## src/rtl/ranged_onehot_decoder.sv

```systemverilog
// ranged_onehot_decoder
//   Decodes in_binary into a one-hot word whose bit 0 corresponds to BASE.
//   Values below BASE, or at/above BASE+OUTPUT_WIDTH, produce a miss
//   instead of a one-hot bit. There is one registered result stage with a
//   valid/ready handshake on each side. A drain and a new load can happen
//   in the same cycle, so the stage sustains one result per cycle.
//
//   Optional feature: define RANGED_ONEHOT_DECODER_MISS_COUNT_EN to build
//   a saturating counter of accepted misses. Without the macro, miss_count
//   is tied to 0 and miss_clear is ignored.
//
// Ports
//   clock       sole clock, rising edge
//   reset_n     synchronous active-low reset
//   in_binary   value to decode
//   in_valid    in_binary valid this cycle
//   in_ready    stage can take in_binary this cycle (combinational)
//   out_onehot  registered one-hot result
//   out_miss    registered: accepted value mapped to no output bit
//   out_valid   out_onehot/out_miss hold a result
//   out_ready   consumer takes the result this cycle
//   miss_clear  synchronous miss counter clear
//   miss_count  saturating count of accepted misses
module ranged_onehot_decoder #(
    parameter int unsigned             BINARY_WIDTH     = 8,
    parameter int unsigned             OUTPUT_WIDTH     = 16,
    parameter logic [BINARY_WIDTH-1:0] BASE             = '0,
    parameter int unsigned             MISS_COUNT_WIDTH = 16
) (
    input  logic                        clock,
    input  logic                        reset_n,
    input  logic [BINARY_WIDTH-1:0]     in_binary,
    input  logic                        in_valid,
    output logic                        in_ready,
    output logic [OUTPUT_WIDTH-1:0]     out_onehot,
    output logic                        out_miss,
    output logic                        out_valid,
    input  logic                        out_ready,
    input  logic                        miss_clear,
    output logic [MISS_COUNT_WIDTH-1:0] miss_count
);

    localparam int unsigned OFFSET_WIDTH = BINARY_WIDTH + 1;

    logic [OFFSET_WIDTH-1:0] offset;
    logic                    in_range;
    logic [OUTPUT_WIDTH-1:0] decoded;
    logic                    accept;

    // The stage is free when empty or when its current result drains this cycle.
    assign in_ready = !out_valid || out_ready;
    assign accept   = in_valid && in_ready;

    // The extra offset bit keeps the subtraction exact. The explicit
    // lower-bound test is still needed: when OUTPUT_WIDTH exceeds
    // 2^BINARY_WIDTH, a wrapped negative offset could otherwise look in range.
    assign offset   = {1'b0, in_binary} - {1'b0, BASE};
    assign in_range = (in_binary >= BASE) && (64'(offset) < 64'(OUTPUT_WIDTH));

    // One-hot decode of the offset; all zero on a miss.
    always_comb begin
        decoded = '0;
        for (int unsigned i = 0; i < OUTPUT_WIDTH; i++) begin
            if (in_range && (64'(offset) == 64'(i))) begin
                decoded[i] = 1'b1;
            end
        end
    end

    // Result stage: a load has priority over a drain, which allows back-to-back results.
    always_ff @(posedge clock) begin
        if (!reset_n) begin
            out_valid  <= 1'b0;
            out_onehot <= '0;
            out_miss   <= 1'b0;
        end else if (accept) begin
            out_valid  <= 1'b1;
            out_onehot <= decoded;
            out_miss   <= !in_range;
        end else if (out_valid && out_ready) begin
            out_valid  <= 1'b0;
            out_onehot <= '0;
            out_miss   <= 1'b0;
        end
    end

`ifdef RANGED_ONEHOT_DECODER_MISS_COUNT_EN
    logic [MISS_COUNT_WIDTH-1:0] count_q;

    // Saturating miss counter; a clear wins over a same-cycle increment.
    always_ff @(posedge clock) begin
        if (!reset_n) begin
            count_q <= '0;
        end else if (miss_clear) begin
            count_q <= '0;
        end else if (accept && !in_range && (count_q != '1)) begin
            count_q <= count_q + MISS_COUNT_WIDTH'(1);
        end
    end

    assign miss_count = count_q;
`else
    logic unused_miss_clear;

    assign unused_miss_clear = miss_clear;
    assign miss_count        = '0;
`endif

endmodule

```

## config.mk

```make
export PLATFORM = ihp-sg13g2
export DESIGN_NAME = ranged_onehot_decoder
export DESIGN_NICKNAME = d
export VERILOG_FILES = /design/src/rtl/ranged_onehot_decoder.sv
export SDC_FILE = /design/constraint.sdc
export NUM_CORES = 1
export LEC_CHECK = 0
export BUFFER_PORTS_ARGS = -buffer_cell sg13g2_buf_4
export CORE_UTILIZATION = 35
export CTS_CLUSTER_DIAMETER = 30
export DETAILED_ROUTE_END_ITERATION = 12
export SYNTH_ARGS = -nofsm -noshare
export SYNTH_HDL_FRONTEND = slang
export SYNTH_SLANG_ARGS = --single-unit
```

## constraint.sdc

```tcl
create_clock -name clock -period 2.1 [get_ports clock]
set_clock_uncertainty 0.2 [all_clocks]
set_input_delay 0.42 -clock clock [delete_from_list [all_inputs] [get_ports clock]]
set_output_delay 0.42 -clock clock [all_outputs]
set_load 0.01 [all_outputs]
```

==> results by group, run 1 <==
Final layout
  • Share of cells above drive strength 1: 0.235
  • Final cell count without fillers: 153
  • Synth-to-layout area growth: 38.4%
  • Number of fill cells: 253
  • Nets: 166
  • Antenna Cells: 0
  • Final core utilization: 0.518

Power
  • Int Pwr: 0.000544 W
  • Leak pwr: around 140 nW
  • Clock power share: 0.191
  • Switching portion of total power: 0.164
  • Power share of the sequential group: 0.718
  • Peak VDD IR: 0.00427 V
  • Total power: 0.000651 W
  • Gate power share: 0.091
  • NetSw: 0.000107 W
  • Power Dens Cells: 287 nW/um2

Critical path
  • Worst R2R Setup Slack: 0.94 ns
  • CP Cell Sequence: buf_4 -> nand2b_1 -> buf_4
  • Worst stage delay on the critical path: between 0.15 and 0.2 ns
  • Worst setup path class: input pin to primary output
  • Crit Path Max Fanout: 6
  • Slowest CP cell: nand2b_1
  • Critical path buffers and inverters: 2
  • Worst EP arrival: 0.78 ns
  • Worst path top cell family by delay: buffers and inverters
  • CP Capture Type: primary output
  • Crit start category: input pin
  • Critical Path RT: 1.48 ns
  • CP most frequent cell: buf_4

Clock tree
  • CTS clock-pin slew for the worst setup and hold paths: 0.05 ns
  • Maximum root-to-sink buffer count: 2
  • TritonCTS clock tree: built
  • Post-CTS Setup Repair Bufs: 0
  • Post-cts resize count: 0
  • H-tree depth: 2
  • Clock latency on the worst-skew pair: 0.19 ns
  • Hold-fix buffers at CTS: 0
  • CTS root buf: buf_2
  • Clock Sink Count: 18
  • CTS Buf Count: 5

Floorplanning
  • Rows: 17
  • Core Area: 4380 um2
  • Num ports: 48
  • Die height: 103 um
  • Initial Util: 0.374
  • Tapcells: 0
  • Die X-Extent: 103 um
  • Die area: 10700 um2

Min path
  • Hold crit path type: flip-flop to flip-flop

Global routing
  • Initial antenna violation count: 0
  • First-pass GRT wire length: 5.44 mm
  • Vias in the first global route: 769
  • GRT Overall Usage: 0.0496
  • Largest net degree at the start of global routing: 9
  • Grt total ovfl: 0

Placement
  • Placed cells: 146
  • Placer Congestion: 0.506
  • Port bufs: 30
  • DPL Wire Length: 2.97 mm

Yosys
  • Largest area contributor in the netlist: dfrbpq_1
  • Most frequent cells after synthesis: buf_1, nand3b_1, dfrbpq_1, o21ai_1
  • Top-area cell type share of the netlist area: 0.538
  • Predominant post-synthesis flop cell: dfrbpq_1
  • Seq cells post-synth: 18
  • Syn Std Cell Area: 1640 um2
  • Synth top area cells: dfrbpq_1, nand3b_1, o21ai_1
  • Avg Inst Size Synth: 16.9 um2
  • Yosys warns: 1
  • Share of the yosys chip area belonging to registers: 0.538
  • Post-Syn Instances: between 90 and 100
  • Distinct cells, synth: 17

Drt
  • DRT antenna net count: 0
  • # DRC: 0
  • DR vias: approximately 750
  • Vias per cell: 4.88
  • Drt pass-1 iters: 4
  • Avg WL per Cell: 23.4 um
  • Detailed Route WL: 3.58 mm
  • Starting DRT DRC Count: 66

Timing
  • RSZ-0062 raised after global routing: false
  • Crit path time final: 1.40 ns
  • F_max: just over 0.7 GHz
  • Least-Margin Pin Slew: 0.285 ns
  • Final Hold Viols: 0
  • Hold WS: 0.105 ns
  • Max-fanout violation count: 0
  • Max_slew headroom: 0.886
  • Tcrit/Tclk final: 0.668
  • Final setup TNS: 0 ns
  • Final setup viols: 0
  • Pins Over Slew Limit: 0

Run
  • Max Cap Violations: 0

Outcome
  • Outcome: completed
==> cells by family after synthesis <==
group	count (synthesis)	share of synthesized area
muxes	1	0.0111
other	2	0.00885
DFF	18	0.538
AOI/OAI and AO/OA	18	0.102
and+or+nand+nor	33	0.237
buffers and inverters	25	0.104
==> cell usage in the layout (no fill, tap or decap) <==
cell type / count
a21o_1: 1
buf_2: 5
inv_1: 8
and2_1: 1
o21ai_1: 16
a21oi_1: 1
nand3_1: 3
nand3b_1: 19
nor4_2: 1
buf_1: 6
nand2_1: 1
dfrbpq_1: 18
tiehi: 18
tielo: 16
mux2_1: 1
nor2_1: 1
nand4_1: 6
nand2b_1: 1
buf_4: 30
==> routing by layer <==
metal,global-route usage,routed length [um],vias to the layer above
Metal1,-,-,416
Metal2,0.133,1970,320
Metal3,0.0734,1570,10
Metal4,0,36,0
Metal5,0,0,-
==> power by group through the flow <==
stage	Sequential [W]	Combinational, W	Clock, W
floorplan	0.000475	0.0000373	0
global placement	0.000474	0.0000564	0
detailed placement	0.000474	0.0000576	0
CTS	0.000466	0.0000577	0.000130
global route	0.000465	0.0000656	0.000149
finish	0.000467	0.0000595	0.000124
==> stage by stage <==
step	worst slack (ns)	instance area, um2
after global routing	0.634	2270
after CTS	0.700	2270
after floorplan	0.862	1870
after global placement	0.609	2210
after detailed placement	0.561	2210
final	0.698	2270
==> worst paths after layout <==
path                               start                     endpoint  cells after the start
min reg2reg  out_onehot[10]$_SDFFE_PN0P_  out_onehot[10]$_SDFFE_PN0P_                      2
min          out_onehot[10]$_SDFFE_PN0P_  out_onehot[10]$_SDFFE_PN0P_                      2
max                            out_ready                     in_ready                      3
max reg2reg       out_valid$_SDFFE_PN0P_  out_onehot[15]$_SDFFE_PN0P_                      3
==> layout make-up <==
class	count	area [um2]	share of cell area
clock buffers	5	45.4	0.0200
repair buffers	36	479	0.211
tie cells	34	247	0.109
flip-flops and latches	18	882	0.388
clock inverters	2	10.9	0.00480
inverters	6	32.7	0.0144
multi-input cells	52	573	0.253
==> worst min-delay path, cell delays in order, from the launching register on <==
cell and delay (ns):
dfrbpq_1 0.19, nand3b_1 0.05, o21ai_1 0.04
==> registers in the layout (all words and copies together) (netlist names) <==
signal      flops
out_onehot     16
out_miss        1
out_valid       1
Note: power is estimated with default switching activity, not from simulation.
==> inputs of run 2 (changes only) <==
--- a/config.mk
+++ b/config.mk
@@ -5,6 +5,7 @@
 export SDC_FILE = /design/constraint.sdc
 export NUM_CORES = 1
 export LEC_CHECK = 0
+export ABC_AREA = 1
 export BUFFER_PORTS_ARGS = -buffer_cell sg13g2_buf_4
 export CORE_UTILIZATION = 35
 export CTS_CLUSTER_DIAMETER = 30
==> constraint.sdc (replaced) <==
create_clock -name clock -period 1.4 [get_ports clock]
set_clock_uncertainty 0.2 [all_clocks]
set_input_delay 0.28 -clock clock [delete_from_list [all_inputs] [get_ports clock]]
set_output_delay 0.28 -clock clock [all_outputs]
set_load 0.01 [all_outputs]
==> run 2 against run 1 <==
  * Global-route usage fell by 0.40 points
  * Core utilization fell by 4.5 points
  * Sequential share of layout area fell by 3.3 points
  * Via count rose by 8.4%
  * Combinational power rose by 50%
  * Sequential power rose by 50%
  * Register-to-register slack got worse by 0.74 ns
  * Critical endpoint is now out_onehot[15]$_SDFFE_PN0P_
  * Largest cell class unchanged
==> results by group, run 2 <==
Outcome
  • Outcome: completed

Critical path
  • CP Capture Type: flip-flop
  • Worst stage delay on the critical path: 0.21 ns
  • CP Cell Sequence: nand2_2 -> o21ai_1 -> buf_1 -> nand2_1 -> nor2b_1 -> nor2b_1
  • Critical path depth: 6
  • Slowest CP cell: dfrbpq_1
  • Worst R2R Setup Slack: 0.20 ns
  • Worst setup path class: flip-flop to flip-flop
  • Worst EP arrival: 1.06 ns
  • FF-to-FF path depth: 6
  • R2r endpoint: out_onehot[15]$_SDFFE_PN0P_
  • Critical path buffers and inverters: 1
  • Worst path top cell family by delay: simple AND/OR/NAND/NOR gates
  • CP most frequent cell: nor2b_1
  • Crit Path Max Fanout: 8
  • Critical Path RT: 1.27 ns
  • Crit start category: flip-flop
  • Launching point of the worst reg2reg path: out_valid$_SDFFE_PN0P_

Timing
  • Final Hold Viols: 0
  • Final setup TNS: 0 ns
  • Final setup viols: 0
  • Least-Margin Pin Slew: 0.227 ns
  • Pins Over Slew Limit: 0
  • Max_slew headroom: 0.909
  • Crit path time final: ~1.2 ns
  • RSZ-0062 raised after global routing: false
  • Max-fanout violation count: 0
  • F_max: 0.836 GHz
  • Tcrit/Tclk final: 0.854

Drt
  • Detailed Route WL: 3.64 mm
  • Drt pass-1 iters: 4
  • DRT antenna net count: 0
  • Vias per cell: ~4.5
  • Avg WL per Cell: 20.1 um
  • DR vias: 809
  • Starting DRT DRC Count: 63
  • # DRC: 0

Min path
  • Hold Path End: out_onehot[2]$_SDFFE_PN0P_
  • Hold crit path type: input pin to flip-flop
  • Hold Path Stages: 2
  • Hold path start: reset_n

Yosys
  • Syn Std Cell Area: 1880 um2
  • Top-area cell type share of the netlist area: 0.469
  • Distinct cells, synth: 18
  • Post-Syn Instances: about 130
  • Seq cells post-synth: 18
  • Avg Inst Size Synth: 14.8 um2
  • Share of the yosys chip area belonging to registers: 0.469
  • Predominant post-synthesis flop cell: dfrbpq_1
  • Count leader, synth: nor2b_1
  • Largest area contributor in the netlist: dfrbpq_1
  • Synth top area cells: dfrbpq_1, nor2b_1, buf_1
  • Yosys warns: 1
  • Most frequent cells after synthesis: nor2b_1, dfrbpq_1, buf_1, nor2_1, nand2_2

Clock tree
  • Post-cts resize count: 0
  • Maximum root-to-sink buffer count: 2
  • Clock Sink Count: 18
  • TritonCTS clock tree: built
  • CTS clock-pin slew for the worst setup and hold paths: 0.04 ns
  • Clock latency on the worst-skew pair: 0.19 ns
  • H-tree depth: 2
  • CTS Buf Count: 5
  • CTS root buf: buf_4
  • Hold-fix buffers at CTS: 0
  • Post-CTS Setup Repair Bufs: 0

Final layout
  • Final cell count without fillers: 181
  • Number of fill cells: 331
  • Most frequent cells in the layout: buf_4, nor2b_1, dfrbpq_1, tiehi
  • Max FFs per register: 16
  • Commonest non-fill, non-tap cell in the layout: buf_4
  • Most flops, register: out_onehot
  • Synth-to-layout area growth: 31.8%
  • Antenna Cells: 0
  • Nets: around 190
  • Top Registers: out_onehot: 16 flops, out_miss: 1 flops, out_valid: 1 flops
  • Share of cells above drive strength 1: 0.320

Floorplanning
  • Core Area: between 5000 and 6000 um2
  • Num ports: 48
  • Die X-Extent: around 110 um
  • Die height: approximately 110 um
  • Die area: 11700 um2
  • Tapcells: 0
  • Rows: 19
  • Initial Util: 0.359

Global routing
  • Grt total ovfl: 0
  • Vias in the first global route: 895
  • Largest net degree at the start of global routing: 9
  • First-pass GRT wire length: just under 6 mm
  • GRT Overall Usage: 0.0457
  • Initial antenna violation count: 0

Power
  • Peak VDD IR: roughly 0.0032 V
  • Leak pwr: 183 nW
  • Power Dens Cells: 421 nW/um2

Placement
  • DPL Wire Length: 3.12 mm
  • Placer Congestion: 0.504
  • Port bufs: 30
  • Placed cells: approximately 170

Run
  • Max Cap Violations: 0
## run 2: changes by cell type in the layout (fill, tap and decap cells not counted), moves of 3 or more
cell	change
buf_1	-3
buf_2	-4
buf_4	+5
nand2_1	+8
nand2_2	+10
nand3b_1	-19
nor2_1	+15
nor2b_1	+23
nor2b_2	+9
o21ai_1	-15
## run 2: cells by family after synthesis
logic type             count (synthesis)  share of synthesized area
AOI/OAI and AO/OA                      3                     0.0145
buffers and inverters                 26                      0.121
and+or+nand+nor                       78                      0.389
DFF                                   18                      0.469
other                                  2                    0.00771
## run 2: worst register-to-register path: stages (launching register included)
cell and delay, ns:
dfrbpq_1 0.21, nand2_2 0.13, o21ai_1 0.10, buf_1 0.21, nand2_1 0.08, nor2b_1 0.08
nor2b_1 0.05
## run 2: layout make-up
cell class              instances  area (um2)  area share
multi-input cells              81         758       0.306
inverters                       7        43.5      0.0176
tie cells                      34         247      0.0995
clock inverters                 2        10.9     0.00439
flip-flops and latches         18         882       0.356
clock buffers                   5        72.6      0.0293
repair buffers                 34         466       0.188
## run 2: how the worst max path moves through the flow
stage                                  endpoint                    from
floorplan            out_onehot[0]$_SDFFE_PN0P_               out_ready
global placement    out_onehot[15]$_SDFFE_PN0P_               out_ready
detailed placement  out_onehot[15]$_SDFFE_PN0P_               out_ready
CTS                 out_onehot[15]$_SDFFE_PN0P_  out_valid$_SDFFE_PN0P_
global route        out_onehot[15]$_SDFFE_PN0P_  out_valid$_SDFFE_PN0P_
finish              out_onehot[15]$_SDFFE_PN0P_  out_valid$_SDFFE_PN0P_
## run 2: through the flow
step	total power [W]	cell area (um2)	hold WS (ns)	worst slack [ns]	utilization
final	0.00104	2480	0.0583	0.204	0.473
after global routing	0.00108	2480	0.0489	0.0813	0.473
after CTS	0.00105	2480	0.0569	0.185	0.473
after detailed placement	0.000796	2400	0.102	0.0683	0.457
after global placement	0.000794	2400	0.0969	0.107	0.457
after floorplan	0.000779	2110	0.102	0.273	-
## run 2: where the power goes
group	total [W]	switching, W	internal, W
clock	0.000253	0.000118	0.000135
combinational	0.0000891	0.0000492	0.0000399
sequential	0.000701	0.00000206	0.000699
total	0.00104	0.000169	0.000874
## run 2: per-layer routing
metal	global-route usage	vias up	wire length, um
Metal5	0	-	0
Metal4	0	0	46
Metal3	0.0641	12	1420
Metal2	0.127	332	2170
Metal1	-	465	-
==> inputs of run 3 (changes only) <==
--- a/config.mk
+++ b/config.mk
@@ -10,6 +10,7 @@
 export CORE_UTILIZATION = 35
 export CTS_CLUSTER_DIAMETER = 30
 export DETAILED_ROUTE_END_ITERATION = 12
+export RECOVER_POWER = 50
 export SYNTH_ARGS = -nofsm -noshare
 export SYNTH_HDL_FRONTEND = slang
 export SYNTH_SLANG_ARGS = --single-unit
==> run 3 against run 2 <==
  * Sequential share of layout area rose by 0.31 points
  * Core utilization fell by 0.42 points
  * Critical endpoint unchanged
  * Wire length rose by 1.0%
  * Non-clock buffer count did not move
  * Global-route usage did not move
  * Setup slack got worse by 0.0091 ns
  * Largest cell class unchanged
  * Combinational power fell by 2%
  * Critical path depth did not move
  * Highest routed layer unchanged
  * Clock power barely moved
  * Clock-buffer cell count did not move
==> results by group, run 3 (synthesized netlist as in run 2, its figures left out) <==
Outcome
  • Outcome: completed

Timing
  • Least-Margin Pin Slew: 0.228 ns
  • Max-fanout violation count: 0
  • Pins Over Slew Limit: 0
  • RSZ-0062 raised after global routing: false
  • Crit path time final: 1.21 ns
  • Final Hold Viols: 0
  • Final setup TNS: 0 ns
  • Max_slew headroom: 0.909
  • Tcrit/Tclk final: 0.861
  • F_max: 0.830 GHz
  • Setup ws final: roughly 0.19 ns
  • Final setup viols: 0

Final layout
  • Final cell count without fillers: 181
  • Max FFs per register: 16
  • Antenna Cells: 0
  • Number of fill cells: 334
  • Most flops, register: out_onehot
  • Synth-to-layout area growth: 30.7%
  • Top Registers: out_onehot: 16 flops, out_miss: 1 flops, out_valid: 1 flops
  • Share of cells above drive strength 1: 0.221
  • Nets: between 150 and 200
  • Most frequent cells in the layout: nor2b_1, dfrbpq_1, tiehi
  • Post-route cell area: 2460 um2
  • Commonest non-fill, non-tap cell in the layout: nor2b_1

Floorplanning
  • Initial Util: 0.359
  • Die area: about 12000 um2
  • Tapcells: 0
  • Rows: 19
  • Core Area: approximately 5200 um2
  • Num ports: 48
  • Die height: 108 um
  • Die X-Extent: 108 um

Drt
  • Starting DRT DRC Count: 64
  • Detailed Route WL: around 3.7 mm
  • Avg WL per Cell: between 20 and 25 um
  • DR vias: 811
  • Vias per cell: 4.48
  • # DRC: 0
  • Drt pass-1 iters: 4
  • DRT antenna net count: 0

Clock tree
  • CTS root buf: buf_4
  • TritonCTS clock tree: built
  • Clock Sink Count: 18
  • Maximum root-to-sink buffer count: 2
  • CTS Buf Count: 5
  • Post-cts resize count: 0
  • Clock latency on the worst-skew pair: 0.19 ns
  • Post-CTS Setup Repair Bufs: 0
  • CTS clock-pin slew for the worst setup and hold paths: 0.04 ns
  • H-tree depth: 2
  • Hold-fix buffers at CTS: 0

Power
  • Peak VDD IR: 0.00321 V
  • Leak pwr: ~180 nW
  • Power Dens Cells: ~420 nW/um2

Global routing
  • GRT Overall Usage: 0.0457
  • First-pass GRT wire length: between 5 and 6 mm
  • Largest net degree at the start of global routing: 9
  • Initial antenna violation count: 0
  • Grt total ovfl: 0
  • Vias in the first global route: ~900

Critical path
  • Crit Path Max Fanout: 8
  • CP startpoint: out_valid$_SDFFE_PN0P_
  • Worst setup path class: flip-flop to flip-flop
  • Worst EP arrival: between 1 and 1.5 ns
  • Launching point of the worst reg2reg path: out_valid$_SDFFE_PN0P_
  • CP Capture Type: flip-flop
  • Worst R2R Setup Slack: approximately 0.19 ns
  • Crit start category: flip-flop
  • Critical Path RT: 1.27 ns

Run
  • Max Cap Violations: 0

Placement
  • Post-Place Setup Slack: 0.0683 ns
  • Placed cells: between 150 and 200
  • Port bufs: 30
  • Placer Congestion: 0.504
  • Placed cell area: 2400 um2
  • DPL Wire Length: 3.12 mm

Min path
  • Hold crit path type: input pin to flip-flop
  • Hold path start: in_valid
## run 3: cell count changes in the layout (fill, tap and decap cells not counted)
cell / delta
buf_1: +3
buf_4: -18
dlygate4sd2_1: +15
## run 3: layer usage
layer	track usage	wire length, um	vias up
Metal1	-	-	464
Metal2	0.127	2210	339
Metal3	0.0641	1430	8
Metal4	0	29	0
Metal5	0	0	-
## run 3: per-stage QoR
step	hold WS, ns	utilization	power, W
3_3_place_gp	0.0969	0.457	0.000794
4_1_cts	0.0569	0.473	0.00105
6_report	0.0891	0.469	0.00104
5_1_grt	0.0994	0.469	0.00108
3_5_place_dp	0.102	0.457	0.000796
2_1_floorplan	0.102	-	0.000779
## run 3: path summary, 6_finish.rpt
kind | endpoint | cells after the start
max | out_onehot[15]$_SDFFE_PN0P_ | 6
min | out_valid$_SDFFE_PN0P_ | 3
min reg2reg | out_miss$_SDFFE_PN0P_ | 2
max reg2reg | out_onehot[15]$_SDFFE_PN0P_ | 6
## run 3: critical path, stage by stage, from the launching register on
cell and delay [ns]:
dfrbpq_1 0.22, nand2_2 0.14, o21ai_1 0.10, buf_1 0.21, nand2_1 0.08, nor2b_1 0.08
nor2b_1 0.05
## run 3: cell type report
class / count / area [um2] / share of cell area
Sequential cell: 18 / 882 / 0.359
Multi-Input combinational cell: 81 / 758 / 0.308
Timing Repair Buffer: 34 / 445 / 0.181
Tie cell: 34 / 247 / 0.100
Clock buffer: 5 / 72.6 / 0.0295
Inverter: 7 / 43.5 / 0.0177
Clock inverter: 2 / 10.9 / 0.00443
## run 3: power by group
group	switching, W	internal [W]
sequential	0.00000195	0.000699
clock	0.000118	0.000135
combinational	0.0000494	0.0000383
